### src/rtl/frq_div_pkg.sv
// Shared types and constants for the frequency-divider sweep scheduler.
package frq_div_pkg;

  localparam int SEL_W_DEFAULT = 5;

  typedef enum logic [1:0] {
    IDLE  = 2'd0,
    OFFER = 2'd1,
    DWELL = 2'd2,
    DONE  = 2'd3
  } state_e;

  localparam logic [1:0] MODE_UP       = 2'b00;
  localparam logic [1:0] MODE_DOWN     = 2'b01;
  localparam logic [1:0] MODE_PINGPONG = 2'b10;
  localparam logic [1:0] MODE_SINGLE   = 2'b11;

endpackage

### src/rtl/frq_sweep_ctrl_if.sv
// Select-code handshake between the sweep scheduler and the divider's F_select input.
interface frq_sweep_ctrl_if
  import frq_div_pkg::*;
#(
  parameter int SEL_W = SEL_W_DEFAULT
);
  logic [SEL_W-1:0] sel_out;
  logic             sel_valid;
  logic             sel_ready;

  modport master (output sel_out, output sel_valid, input sel_ready);
  modport slave  (input sel_out, input sel_valid, output sel_ready);
endinterface

### src/rtl/frq_dwell_timer.sv
// Dwell down-counter for the sweep scheduler.
// Optional tick prescaler enabled by defining FRQ_SWEEP_PRESCALE_EN; otherwise
// every clock cycle is a tick.
module frq_dwell_timer #(
  parameter int DWELL_W  = 16,
  parameter int PRESCALE = 8
) (
  input  logic               clk,
  input  logic               reset,
  input  logic               load,
  input  logic [DWELL_W-1:0] value,
  output logic               tick_out,
  output logic               expire
);
  logic [DWELL_W-1:0] cnt;

  if (PRESCALE < 1) begin : g_bad_prescale
    $error("frq_dwell_timer: PRESCALE must be at least 1");
  end

`ifdef FRQ_SWEEP_PRESCALE_EN
  localparam int PS_W = (PRESCALE > 1) ? $clog2(PRESCALE) : 1;
  logic [PS_W-1:0] ps_cnt;

  // Free-running prescaler, realigned on every accepted code so each dwell starts clean
  always_ff @(posedge clk or posedge reset) begin
    if (reset)                 ps_cnt <= '0;
    else if (load || tick_out) ps_cnt <= '0;
    else                       ps_cnt <= ps_cnt + PS_W'(1);
  end

  assign tick_out = (ps_cnt == PS_W'(PRESCALE - 1));
`else
  assign tick_out = 1'b1;
`endif

  // Load max(value,1) on accept, then count down once per tick and park at zero
  always_ff @(posedge clk or posedge reset) begin
    if (reset)                      cnt <= '0;
    else if (load)                  cnt <= (value == '0) ? DWELL_W'(1) : value;
    else if (tick_out && cnt != '0) cnt <= cnt - DWELL_W'(1);
  end

  // Final tick of the dwell is the one seen while the count reads 1
  assign expire = (cnt == DWELL_W'(1));

endmodule

### src/rtl/frq_sweep_ctrl.sv
// Sweep scheduler: sole writer of the divider F_select code. Steps the code
// between lo_sel and hi_sel with a programmable dwell per code, handing each
// code over through a valid/ready handshake.
// Build option FRQ_SWEEP_PRESCALE_EN slows the dwell count by PRESCALE.
module frq_sweep_ctrl
  import frq_div_pkg::*;
#(
  parameter int SEL_W    = SEL_W_DEFAULT,
  parameter int DWELL_W  = 16,
  parameter int PRESCALE = 8
) (
  input  logic                clk,
  input  logic                reset,
  input  logic                start,
  input  logic                stop,
  input  logic [1:0]          mode,
  input  logic [SEL_W-1:0]    lo_sel,
  input  logic [SEL_W-1:0]    hi_sel,
  input  logic [DWELL_W-1:0]  dwell,
  frq_sweep_ctrl_if.master    sel_if,
  output logic                busy,
  output logic                step_tick,
  output logic                done,
  output logic                cfg_err
);
  state_e             state;
  logic [SEL_W-1:0]   sel_q, sel_nx, lo_q, hi_q;
  logic [1:0]         mode_q;
  logic [DWELL_W-1:0] dwell_q;
  logic               dir_up, dir_nx, last_code;
  logic               accept, tick, expire, dwell_end;

  assign accept    = sel_if.sel_valid && sel_if.sel_ready;
  assign dwell_end = (state == DWELL) && tick && expire;

  frq_dwell_timer #(
    .DWELL_W  (DWELL_W),
    .PRESCALE (PRESCALE)
  ) u_timer (
    .clk      (clk),
    .reset    (reset),
    .load     (accept),
    .value    (dwell_q),
    .tick_out (tick),
    .expire   (expire)
  );

  // Next code from the current one; ping-pong flips direction on a bound so the bound is not repeated
  always_comb begin
    sel_nx    = sel_q;
    dir_nx    = dir_up;
    last_code = 1'b0;
    case (mode_q)
      MODE_UP:   sel_nx = (sel_q == hi_q) ? lo_q : sel_q + SEL_W'(1);
      MODE_DOWN: sel_nx = (sel_q == lo_q) ? hi_q : sel_q - SEL_W'(1);
      MODE_PINGPONG: begin
        if (lo_q != hi_q) begin
          if (dir_up) begin
            if (sel_q == hi_q) begin dir_nx = 1'b0; sel_nx = sel_q - SEL_W'(1); end
            else sel_nx = sel_q + SEL_W'(1);
          end else begin
            if (sel_q == lo_q) begin dir_nx = 1'b1; sel_nx = sel_q + SEL_W'(1); end
            else sel_nx = sel_q - SEL_W'(1);
          end
        end
      end
      default: begin
        last_code = (sel_q == hi_q);
        if (!last_code) sel_nx = sel_q + SEL_W'(1);
      end
    endcase
  end

  // Sweep FSM, configuration latched at start, and the code register driving the divider
  always_ff @(posedge clk or posedge reset) begin
    if (reset) begin
      state   <= IDLE;
      sel_q   <= '0;
      lo_q    <= '0;
      hi_q    <= '0;
      mode_q  <= MODE_UP;
      dwell_q <= '0;
      dir_up  <= 1'b1;
      cfg_err <= 1'b0;
    end else begin
      case (state)
        IDLE: begin
          if (start && !stop) begin
            if (lo_sel > hi_sel) begin
              cfg_err <= 1'b1;
            end else begin
              cfg_err <= 1'b0;
              mode_q  <= mode;
              lo_q    <= lo_sel;
              hi_q    <= hi_sel;
              dwell_q <= dwell;
              dir_up  <= 1'b1;
              sel_q   <= (mode == MODE_DOWN) ? hi_sel : lo_sel;
              state   <= OFFER;
            end
          end
        end
        OFFER: begin
          if (stop)                  state <= IDLE;
          else if (sel_if.sel_ready) state <= DWELL;
        end
        DWELL: begin
          if (stop) begin
            state <= IDLE;
          end else if (dwell_end) begin
            if (last_code) begin
              state <= DONE;
            end else begin
              sel_q  <= sel_nx;
              dir_up <= dir_nx;
              state  <= OFFER;
            end
          end
        end
        default: state <= IDLE;
      endcase
    end
  end

  // An abort suppresses the pulses of the cycle it lands in
  assign busy             = (state != IDLE);
  assign sel_if.sel_valid = (state == OFFER);
  assign sel_if.sel_out   = sel_q;
  assign step_tick        = dwell_end && !stop;
  assign done             = (state == DONE) && !stop;

endmodule
### src/flat_wrapper.sv
// flat-port wrapper written by rule: the top's interface ports become plain ports
module frq_sweep_ctrl_flat import frq_div_pkg::*;
#(
  parameter int SEL_W    = SEL_W_DEFAULT,
  parameter int DWELL_W  = 16,
  parameter int PRESCALE = 8
)
  (clk, reset, start, stop, mode, lo_sel, hi_sel, dwell, busy, step_tick, done, cfg_err, sel_if_sel_out, sel_if_sel_valid, sel_if_sel_ready);
  frq_sweep_ctrl_if #(.SEL_W(SEL_W)) sel_if_i ();
  input  logic clk;
  input  logic reset;
  input  logic start;
  input  logic stop;
  input  logic [1:0] mode;
  input  logic [SEL_W-1:0] lo_sel;
  input  logic [SEL_W-1:0] hi_sel;
  input  logic [DWELL_W-1:0] dwell;
  output logic busy;
  output logic step_tick;
  output logic done;
  output logic cfg_err;
  output wire logic [$bits(sel_if_i.sel_out)-1:0] sel_if_sel_out;
  output wire logic [$bits(sel_if_i.sel_valid)-1:0] sel_if_sel_valid;
  input wire logic [$bits(sel_if_i.sel_ready)-1:0] sel_if_sel_ready;
  assign sel_if_sel_out = sel_if_i.sel_out;
  assign sel_if_sel_valid = sel_if_i.sel_valid;
  assign sel_if_i.sel_ready = sel_if_sel_ready;
  frq_sweep_ctrl #(.SEL_W(SEL_W), .DWELL_W(DWELL_W), .PRESCALE(PRESCALE)) u_core (.clk(clk), .reset(reset), .start(start), .stop(stop), .mode(mode), .lo_sel(lo_sel), .hi_sel(hi_sel), .dwell(dwell), .sel_if(sel_if_i), .busy(busy), .step_tick(step_tick), .done(done), .cfg_err(cfg_err));
endmodule
### config.mk
export PLATFORM = asap7
export DESIGN_NAME = frq_sweep_ctrl_flat
export DESIGN_NICKNAME = d
export VERILOG_FILES = /design/src/rtl/frq_div_pkg.sv /design/src/rtl/frq_sweep_ctrl_if.sv /design/src/rtl/frq_dwell_timer.sv /design/src/rtl/frq_sweep_ctrl.sv /design/src/flat_wrapper.sv
export SDC_FILE = /design/constraint.sdc
export NUM_CORES = 1
export LEC_CHECK = 0
export BUFFER_PORTS_ARGS = -buffer_cell BUFx2_ASAP7_75t_R
export CAP_MARGIN = 5
export CELL_PAD_IN_SITES_DETAIL_PLACEMENT = 1
export CELL_PAD_IN_SITES_GLOBAL_PLACEMENT = 1
export CORE_UTILIZATION = 44
export CORNER = WC
export CTS_BUF_LIST = BUFx8_ASAP7_75t_R
export DETAILED_ROUTE_END_ITERATION = 8
export GPL_ROUTABILITY_DRIVEN = 0
export PLACE_DENSITY_LB_ADDON = 0.1
export SETUP_SLACK_MARGIN = 50.0
export SLEW_MARGIN = 10
export SYNTH_ARGS = -nofsm -noshare
export SYNTH_HDL_FRONTEND = slang
export SYNTH_SLANG_ARGS = --single-unit
### constraint.sdc
# times in ps, capacitances in fF
create_clock -name clk -period 468 [get_ports clk]
set_clock_uncertainty 5 [all_clocks]
set_input_delay 0 -clock clk [delete_from_list [all_inputs] [get_ports clk]]
set_output_delay 0 -clock clk [all_outputs]
set_load 0.5 [all_outputs]
==> flow_summary.json, run 1 <==
{
  "slew_headroom_pct": 30.4,
  "critPathTopFamily": "compound AO/OA/AOI/OAI gates",
  "grt_first_pass_wirelength_microns": 2280,
  "areaGrowthSynthToFinish_pct": 36.0,
  "max_cap_viol_count": 0,
  "setup_viol": 5,
  "rsz0062_at_grt": "true",
  "wirelength_microns": 1420,
  "fin_nets": 659,
  "worstReg2RegEnd": "u_core.sel_if.sel_out[3]",
  "hp-class": "in -> async",
  "first_iter_violations": 118,
  "p_int_uw": 486,
  "crit_chain": "BUFx3 -> XNOR2x2 -> NAND2x2 -> OR4x1 -> AO21x2 -> AND3x4 -> OA211x2 -> AOI211x1",
  "arrival_ps": 522,
  "cts_buffers": 5,
  "pwr-share-clk_pct": 9.1,
  "dieWidth_microns": 13.1,
  "fin_crit_sh_pct": 104,
  "track_usage_pct": 9.99,
  "routedWlPerCell_microns": 2.00,
  "fmax_mhz": 2060,
  "wl_m3_microns": 684,
  "clkLatencyLatePin_ps": 74,
  "port_buffers": 42,
  "cp_slowest_cell": "DFFASRHQNx1",
  "crit_type": "reg -> reg",
  "clk_pin_slew_ps": 31,
  "placementRows": 40,
  "power_leakage_nw": 793,
  "powerDensity_nw_per_um2": 10500,
  "cp-start-kind": "flip-flop",
  "h-tree-depth": 2,
  "crit_buf_inv": 1,
  "drt-pass1-iter-count": 3,
  "drive_above_1_share_pct": 50.6,
  "initial_core_util_pct": 45.5,
  "die_area_sq_um": 172,
  "outcome": "complete, but fails checks",
  "cts.sinks": 53,
  "cts_tree": "done",
  "worstMarginPinSlew_ps": 223,
  "final_hold_viol_count": 6,
  "grt_max_degree": 33,
  "end_kind": "flip-flop",
  "clockBufferDepth": 2,
  "ys_dominant_reg_cell": "DFFASRHQNx1",
  "drc_errors": 0,
  "netlist_area_sq_um": 54.4,
  "irDropWorstVdd_mv": 5.91,
  "antenna_left": 0,
  "num_antenna_cells": 0,
  "timing.reg2reg.setup_slack_ps": -18,
  "syn_avg_cell_area_sq_um": 0.136,
  "synthCells": 401,
  "comb_power_share_pct": 60.5,
  "cp-startpoint": "u_core.sel_if.sel_out[2]",
  "overflow": 0,
  "yosysWarnings": 1,
  "finalCriticalPeriod_ps": 486,
  "coreArea_sq_um": 120,
  "ioPinCount": 43,
  "regArea_sq_um": 20.1,
  "ys_seq_area_share_pct": 36.9,
  "root_buffer": "BUFx8",
  "cp.depth": 8,
  "violations": "negative hold slack, negative setup slack",
  "multi_input_area_sq_um": 31.6,
  "async_reset_ff_share_pct": 100,
  "die_h_microns": 13.1,
  "power.share.sequential_pct": 30.3,
  "fin_ws_ps": -17.7,
  "cp_slowest_stage_delay_ps": 116,
  "num-fill-cells": 937,
  "rr_startpoint": "u_core.sel_if.sel_out[2]",
  "crit_path_end": "u_core.sel_if.sel_out[3]",
  "yosys_register_bits": 53,
  "r2r_cells": 8,
  "whs_ps": -1.12,
  "place_hpwl_microns": 980,
  "grt_pass1_vias": 4562,
  "synth.distinct_cells": 38,
  "slew_viol_final": 0,
  "m2_length_microns": 607,
  "critPathMaxFanout": 4,
  "via_count": 4749,
  "swShare_pct": 37.5,
  "required_ps": 505,
  "m4WireLength_microns": 108,
  "viasPerCell": 6.72,
  "p_sw_uw": 293,
  "final_util_pct": 61.9,
  "post-place-ws_ps": -31.0
}
[metal layers]
layer | up-vias | GRT usage, % | part of all wire, %
M1 | 1800 | - | -
M2 | 2676 | 24.5 | 43
M3 | 253 | 20.0 | 48
M4 | 20 | 2.53 | 7.6
M5 | 0 | 1.54 | 1.1
M6 | 0 | 0 | 0
M7 | - | 0 | 0
[power by group through the flow]
stage	logic, mW	registers [mW]	clock network [mW]
after CTS	0.458	0.236	0.0724
after global placement	0.416	0.241	0
after detailed placement	0.420	0.242	0
after global routing	0.493	0.241	0.0750
final	0.472	0.237	0.0713
after floorplan	0.339	0.237	0
[final cells by class]
cell class | count | area share (%)
multi-input cells | 285 | 42.7
flip-flops and latches | 53 | 27.2
repair buffers | 187 | 19.8
well taps | 80 | 3.15
tie cells | 53 | 3.13
inverters | 41 | 2.48
clock buffers | 5 | 1.18
clock inverters | 3 | 0.414
[worst register-to-register path, stage delays in order (launching register included)]
cell         delay, ps
DFFASRHQNx1        116
BUFx3               44
XNOR2x2             47
NAND2x2             22
OR4x1               60
AO21x2              42
AND3x4              40
OA211x2             55
AOI211x1            25
[sequential cells by signal, indices dropped and copies added (netlist names)]
register and count:
u_core.u_timer.cnt 16, u_core.lo_q 5, u_core.state 2, u_core.mode_q 2, u_core.dwell_q 16, u_core.sel_if.sel_out 5
u_core.hi_q 5, u_core.dir_up 1, u_core.cfg_err 1
[through the flow]
step	power (mW)	instance area (sq um)	std cells	hold WS (ps)	TNS (ps)
global route	0.810	74.0	707	2.21	-102
finish	0.780	74.0	707	-1.12	-55.8
CTS	0.766	72.6	697	1.76	-47.2
global placement	0.657	64.6	609	35.2	-77.1
detailed placement	0.662	64.6	609	35.5	-126
floorplan	0.577	56.9	453	9.85	-14.1
[how the worst min path moves through the flow]
| stage | startpoint | end |
|---|---|---|
| 2_1_floorplan | mode[1] | u_core.mode_q[1] |
| 3_3_place_gp | dwell[15] | u_core.dwell_q[15] |
| 3_5_place_dp | dwell[14] | u_core.dwell_q[14] |
| 4_1_cts | reset | u_core.u_timer.cnt[12] |
| 5_1_grt | reset | u_core.u_timer.cnt[12] |
| 6_report | reset | u_core.sel_if.sel_out[3] |
[cell families (layout without fill, tap and decap cells)]
family | count (synthesis) | count (layout) | share of synthesized area [%]
compound gates | 115 | 115 | 23.5
buf+inv | 63 | 236 | 6.65
xor+xnor | 29 | 29 | 8.55
flops | 53 | 53 | 36.9
simple gates | 140 | 141 | 24.3
other cells | 1 | 53 | 0.0804
[synthesized netlist by cell type, drive strengths merged, types with 12 or more instances]
cell type | number | share of area [%]
INV | 41 | 3.3
AND4 | 12 | 2.3
NAND2 | 47 | 7.6
XOR2 | 15 | 4.4
AO21 | 26 | 4.2
AND3 | 18 | 3.1
XNOR2 | 14 | 4.1
AND2 | 14 | 2.3
BUF | 22 | 3.3
OA21 | 39 | 7.3
DFFASRHQN | 53 | 37
OR3 | 18 | 2.9
[cell usage in the layout, fill, tap and decap left out, drive strengths merged]
cell type	count
NOR3	1
OR5	2
AOI21	10
OA222	3
OR3	18
OAI21	9
OR4	4
XOR2	15
NAND3	1
AOI22	2
OR2	6
XNOR2	14
AND3	18
DFFASRHQN	53
NAND2	47
OA211	9
AO221	4
AOI211	1
AND2	14
OA33	1
AND5	8
OA22	1
OA21	39
TIEHI	53
BUF	192
AO32	6
AO21	26
AO31	1
INV	44
OAI22	3
NOR2	10
AND4	12
[timing repair]
action | in CTS | in global routing
gates resized for setup | 16 | 21
setup buffers | 19 | 9
gates cloned | 0 | 1
hold buffers | 61 | 0
pin swaps | 13 | 11
endpoints found under the hold margin | 61 | 0
setup endpoints to repair | 13 | 16
Power figures use the tool's default switching activity.
==> run 2, diff against run 1 <==
- ABC_AREA: unset -> 1
- GPL_TIMING_DRIVEN: unset -> 0
==> flow_summary.json, run 2 <==
{
  "final_hold_viol_count": 0,
  "clockBufferDepth": 2,
  "final_common_cell": "BUFx2",
  "timing.reg2reg.setup_slack_ps": 18,
  "hp-class": "in -> reg",
  "hold_path_depth": 4,
  "placementRows": 41,
  "synth_largest_area_cell": "DFFASRHQNx1",
  "worstReg2RegEnd": "u_core.sel_if.sel_out[4]",
  "root_buffer": "BUFx8",
  "ys_seq_area_share_pct": 35.2,
  "worstMarginPinSlew_ps": 141,
  "hp-start": "dwell[15]",
  "async_reset_ff_share_pct": 100,
  "drt-pass1-iter-count": 3,
  "wirelength_microns": 1570,
  "coreArea_sq_um": 126,
  "rsz0062_at_grt": "true",
  "initial_core_util_pct": 45.5,
  "via_count": 4896,
  "outcome": "finished clean",
  "synth.area.top_cells": "DFFASRHQNx1, NOR2x1, NAND2x1",
  "finalCriticalPeriod_ps": 450,
  "viasPerCell": 6.48,
  "antenna_left": 0,
  "grt_pass1_vias": 4608,
  "synth_top_area_share_pct": 35.2,
  "synthCells": 425,
  "synth_common_cells": "NOR2x1, DFFASRHQNx1, NAND2x1",
  "powerDensity_nw_per_um2": 11400,
  "synth.distinct_cells": 35,
  "setup_viol": 0,
  "final_cell_area_sq_um": 79.4,
  "netlist_area_sq_um": 57.1,
  "ioPinCount": 43,
  "num-fill-cells": 990,
  "r2r_cells": 8,
  "syn_avg_cell_area_sq_um": 0.134,
  "fin_ws_ps": 18.3,
  "cp-startpoint": "u_core.sel_if.sel_out[2]",
  "whs_ps": 1.81,
  "rr_startpoint": "u_core.sel_if.sel_out[2]",
  "end_kind": "flip-flop",
  "fin_nets": 706,
  "dieWidth_microns": 13.4,
  "yosysWarnings": 1,
  "fmax_mhz": 2220,
  "arrival_ps": 495,
  "placed_cell_area_sq_um": 65.6,
  "place_hpwl_microns": 984,
  "drive_above_1_share_pct": 45.3,
  "critPathMaxFanout": 5,
  "slew_viol_final": 0,
  "slew_headroom_pct": 55.9,
  "grt_first_pass_wirelength_microns": 2440,
  "overflow": 0,
  "final_util_pct": 63.2,
  "clkLatencyLatePin_ps": 76,
  "drc_errors": 0,
  "synth.most_common_cell": "NOR2x1",
  "areaGrowthSynthToFinish_pct": 39.0,
  "track_usage_pct": 10.8,
  "num_antenna_cells": 0,
  "die_h_microns": 13.4,
  "port_buffers": 42,
  "cts_buffers": 5,
  "max_cap_viol_count": 0,
  "irDropWorstVdd_mv": 3.73,
  "h-tree-depth": 2,
  "required_ps": 513,
  "first_iter_violations": 144,
  "crit_type": "reg -> reg",
  "power_leakage_nw": 818,
  "final_cell_mix": "BUFx2, NOR2x1, DFFASRHQNx1, TIEHIx1, NAND2x1",
  "hold_path_end": "u_core.dwell_q[15]",
  "clk_pin_slew_ps": 34,
  "cts_tree": "done",
  "ys_dominant_reg_cell": "DFFASRHQNx1",
  "yosys_register_bits": 53,
  "cp-start-kind": "flip-flop",
  "fin_crit_sh_pct": 96.1,
  "die_area_sq_um": 179,
  "post-place-ws_ps": -24.5,
  "reg_top3": "u_core.dwell_q: 16 flops, u_core.u_timer.cnt: 16 flops",
  "cts.sinks": 53,
  "grt_max_degree": 24,
  "routedWlPerCell_microns": 2.08
}
run 2: power by group:
part / leakage, nW / switching (mW) / total (mW) / internal [mW]
Clock: 23.2 / 0.0422 / 0.0750 / 0.0328
Sequential: 126 / 0.0594 / 0.245 / 0.185
Combinational: 669 / 0.294 / 0.585 / 0.290
run 2: layout make-up:
cell class              instances  area, sq um  share of cell area, %
multi-input cells             310         34.7                   43.7
flip-flops and latches         53         20.1                   25.3
repair buffers                188         14.5                   18.3
well taps                      82         2.39                   3.01
tie cells                      53         2.32                   2.92
inverters                      45         2.25                   2.83
plain buffers                  17         1.87                   2.35
clock buffers                   5        0.875                   1.10
clock inverters                 3        0.365                  0.459
run 2: cell families (layout without fill, tap and decap cells):
kind of cell           Yosys count  in the layout  share of synthesized area [%]
flip-flops                      53             53                           35.2
AO/OA/AOI/OAI                  113            113                           21.6
other                            1             53                         0.0766
AND/OR/NAND/NOR                166            167                           28.7
XOR/XNOR                        30             30                           8.42
buffers and inverters           62            258                           6.02
run 2: what timing repair did:
item / 4_1_cts / 5_1_grt
pin swaps: 18 / 24
endpoints found under the hold margin: 68 / 2
gates resized for setup: 25 / 23
setup endpoints to repair: 31 / 41
setup buffers: 41 / 27
hold buffers: 74 / 2
cloned: 1 / 0
run 2: routing by layer:
layer | up-vias | GRT usage (%) | wire length (microns)
M6 | 0 | 0 | 0
M3 | 329 | 21.2 | 751
M1 | 1828 | - | -
M2 | 2718 | 27.1 | 626
M5 | 0 | 1.75 | 22
M4 | 21 | 2.85 | 170
M7 | - | 0 | 0
run 2: worst max-delay path by stage:
stage,to,cells after the start
finish,u_core.sel_if.sel_out[4],8
global route,u_core.sel_if.sel_out[3],8
CTS,u_core.sel_if.sel_out[2],9
detailed placement,u_core.sel_if.sel_out[4],9
global placement,u_core.sel_if.sel_out[3],9
floorplan,u_core.u_timer.cnt[15],11
run 2: per-stage QoR:
stage          TNS [ps]  instances  power (mW)
3_5_place_dp       -115        603       0.724
2_1_floorplan         0        477       0.657
3_3_place_gp      -83.8        601       0.717
4_1_cts               0        727       0.868
6_report              0        756       0.905
5_1_grt               0        756       0.938
run 2: critical path, cell delays in order (launching register included):
cell and delay (ps):
DFFASRHQNx1 116, XNOR2x2 72, NAND3x2 41, NOR3x2 36
NOR2x2 36, NAND3x2 34, NOR2x1 34, OAI21x1 29
NAND2x2 18
==> run 3, diff against run 2 <==
- CORE_UTILIZATION: 44 -> 49
- SYNTH_HIERARCHICAL: unset -> 1
- SYNTH_MINIMUM_KEEP_SIZE: unset -> 0
- clock period: 468 -> 465 ps (I/O delays scaled with it)
==> flow_summary.json, run 3 <==
{
  "outcome": "complete, but fails checks",
  "violations": "negative setup slack",
  "powerDensity_nw_per_um2": 10900,
  "antenna_left": 0,
  "areaGrowthSynthToFinish_pct": 29.6,
  "fin_crit_sh_pct": 103,
  "required_ps": 501,
  "h-tree-depth": 2,
  "first_iter_violations": 68,
  "fin_nets": 682,
  "timing.reg2reg.setup_slack_ps": -16,
  "max_cap_viol_count": 0,
  "placementRows": 39,
  "slew_headroom_pct": 35.1,
  "ys_seq_area_share_pct": 35.0,
  "root_buffer": "BUFx8",
  "overflow": 0,
  "via_count": 4568,
  "cts_buffers": 5,
  "drive_above_1_share_pct": 36.8,
  "drt-pass1-iter-count": 4,
  "die_area_sq_um": 164,
  "viasPerCell": 6.28,
  "ioPinCount": 43,
  "synth_largest_area_cell": "DFFASRHQNx1",
  "cts_tree": "done",
  "m2_length_microns": 559,
  "hp-class": "in -> async",
  "final_common_cell": "BUFx2",
  "port_buffers": 42,
  "die_h_microns": 12.8,
  "clk_pin_slew_ps": 30,
  "critPathMaxFanout": 7,
  "irDropWorstVdd_mv": 6.33,
  "synth_common_cells": "INVx1, DFFASRHQNx1, NAND2x1, NOR2x1, AO21x1",
  "dieWidth_microns": 12.8,
  "netlist_area_sq_um": 57.4,
  "end_kind": "flip-flop",
  "grt_first_pass_wirelength_microns": 2240,
  "final_cell_mix": "BUFx2, INVx1, TIEHIx1",
  "finalCriticalPeriod_ps": 481,
  "reg_top3": "u_core/dwell_q: 16 flops, u_core/u_timer/cnt: 16 flops",
  "crit_type": "reg -> reg",
  "num_antenna_cells": 0,
  "power_uw": 810,
  "synth.area.top_cells": "DFFASRHQNx1, NAND2x1, NOR2x1",
  "arrival_ps": 516,
  "final_hold_viol_count": 0,
  "initial_core_util_pct": 50.7,
  "clockBufferDepth": 2,
  "cp-start-kind": "flip-flop",
  "yosysWarnings": 34,
  "clkLatencyLatePin_ps": 72,
  "synth.distinct_cells": 35,
  "m4WireLength_microns": 141,
  "worstMarginPinSlew_ps": 208,
  "synth.most_common_cell": "INVx1",
  "slew_viol_final": 0,
  "grt_max_degree": 17,
  "power_leakage_nw": 722,
  "routedWlPerCell_microns": 1.94,
  "post-place-ws_ps": -48.3,
  "wirelength_microns": 1410,
  "async_reset_ff_share_pct": 100,
  "setup_viol": 5,
  "track_usage_pct": 10.7,
  "synth_top_area_share_pct": 35.0,
  "fin_ws_ps": -15.6,
  "wl_m3_microns": 692,
  "cts.sinks": 53,
  "yosys_register_bits": 53,
  "synthCells": 445,
  "ys_dominant_reg_cell": "DFFASRHQNx1",
  "rsz0062_at_grt": "true",
  "fmax_mhz": 2080,
  "drc_errors": 0,
  "place_hpwl_microns": 956,
  "coreArea_sq_um": 113,
  "grt_pass1_vias": 4356,
  "syn_avg_cell_area_sq_um": 0.129
}
==> run 3: cell count changes after synthesis, sizes merged, moves of 3 or more <==
| cell | change |
|---|---|
| AOI221 | -3 |
| OR2 | +3 |
| NOR3 | +4 |
| OA211 | -4 |
| INV | +21 |
| OAI21 | +7 |
| NAND2 | +4 |
| BUF | -3 |
| AND3 | +14 |
| NOR2 | -12 |
| NAND3 | -3 |
| AOI21 | -8 |
==> run 3: worst max-delay path, stage by stage (launching register included) <==
cell,delay [ps]
DFFASRHQNx1,98
INVx1,28
AND4x1,47
AND4x1,50
AO21x1,34
AND2x2,37
OAI21x1,21
OR2x2,41
BUFx6f,31
AO21x1,37
OAI21x1,19
==> run 3: metrics by stage <==
| stage | utilization (%) | instance area (sq um) | TNS (ps) | cells | hold WS, ps |
|---|---|---|---|---|---|
| floorplan | - | 59.7 | -50.8 | 497 | 5.59 |
| global placement | 57.5 | 65.1 | -172 | 617 | 33.3 |
| detailed placement | 57.9 | 65.5 | -215 | 619 | 21.3 |
| CTS | 65.3 | 73.8 | -8.34 | 723 | 1.13 |
| global route | 65.7 | 74.4 | -103 | 727 | 4.01 |
| finish | 65.7 | 74.4 | -41.3 | 727 | 2.00 |
==> run 3: final cells by class <==
| class | count | area, sq um |
|---|---|---|
| clock inverter | 2 | 0.190 |
| tap | 78 | 2.27 |
| tie | 54 | 2.36 |
| multi-input combinational | 310 | 33.1 |
| buffer | 14 | 1.43 |
| timing repair buffer | 145 | 11.1 |
| clock buffer | 5 | 0.875 |
| inverter | 66 | 3.03 |
| fill | 928 | 38.8 |
| sequential | 53 | 20.1 |
==> run 3: path summary, 6_finish.rpt <==
| kind | from | endpoint | cells past startpoint |
|---|---|---|---|
| setup / recovery | u_core/u_timer/cnt[0] | u_core/sel_if.sel_out[4] | 10 |
| hold / removal | reset | u_core/u_timer/cnt[0] | 3 |
| setup reg to reg | u_core/u_timer/cnt[0] | u_core/sel_if.sel_out[4] | 10 |
| hold reg to reg | u_core/dwell_q[0] | u_core/dwell_q[0] | 2 |
| max in group asynchronous | reset | u_core/lo_q[0] | 6 |
| min in group clk | mode[1] | u_core/mode_q[1] | 4 |
==> run 3: metal layers <==
| layer | vias to the layer above | share of wire, % | GRT usage, % |
|---|---|---|---|
| M1 | 1769 | - | - |
| M2 | 2522 | 40 | 26.6 |
| M3 | 259 | 49 | 21.6 |
| M4 | 18 | 10 | 2.36 |
| M5 | 0 | 1.1 | 1.58 |
| M6 | 0 | 0 | 0 |
| M7 | - | 0 | 0 |
==> run 3: logic make-up (layout without fill, tap and decap cells) <==
family          Yosys count  count (layout)  synth area share [%]
compound gates          102             102                  18.8
flops                    53              53                  35.0
xor+xnor                 30              30                  8.43
other cells               2              54                 0.152
simple gates            178             178                  30.2
buf+inv                  80             232                  7.44
==> run 3: what timing repair did <==
item                                    in CTS  in global routing
hold buffers                                55                  0
setup buffers                               42                  4
resized for setup                            5                  8
pin swaps                                    9                  6
endpoints found under the hold margin       57                  0
endpoints found under the setup margin      18                 36
==> run 3: where the power goes <==
group | switching [mW] | total (mW) | leakage [nW] | internal, mW
combinational | 0.281 | 0.529 | 580 | 0.247
clock | 0.0365 | 0.0674 | 19.7 | 0.0309
sequential | 0.0381 | 0.214 | 122 | 0.175
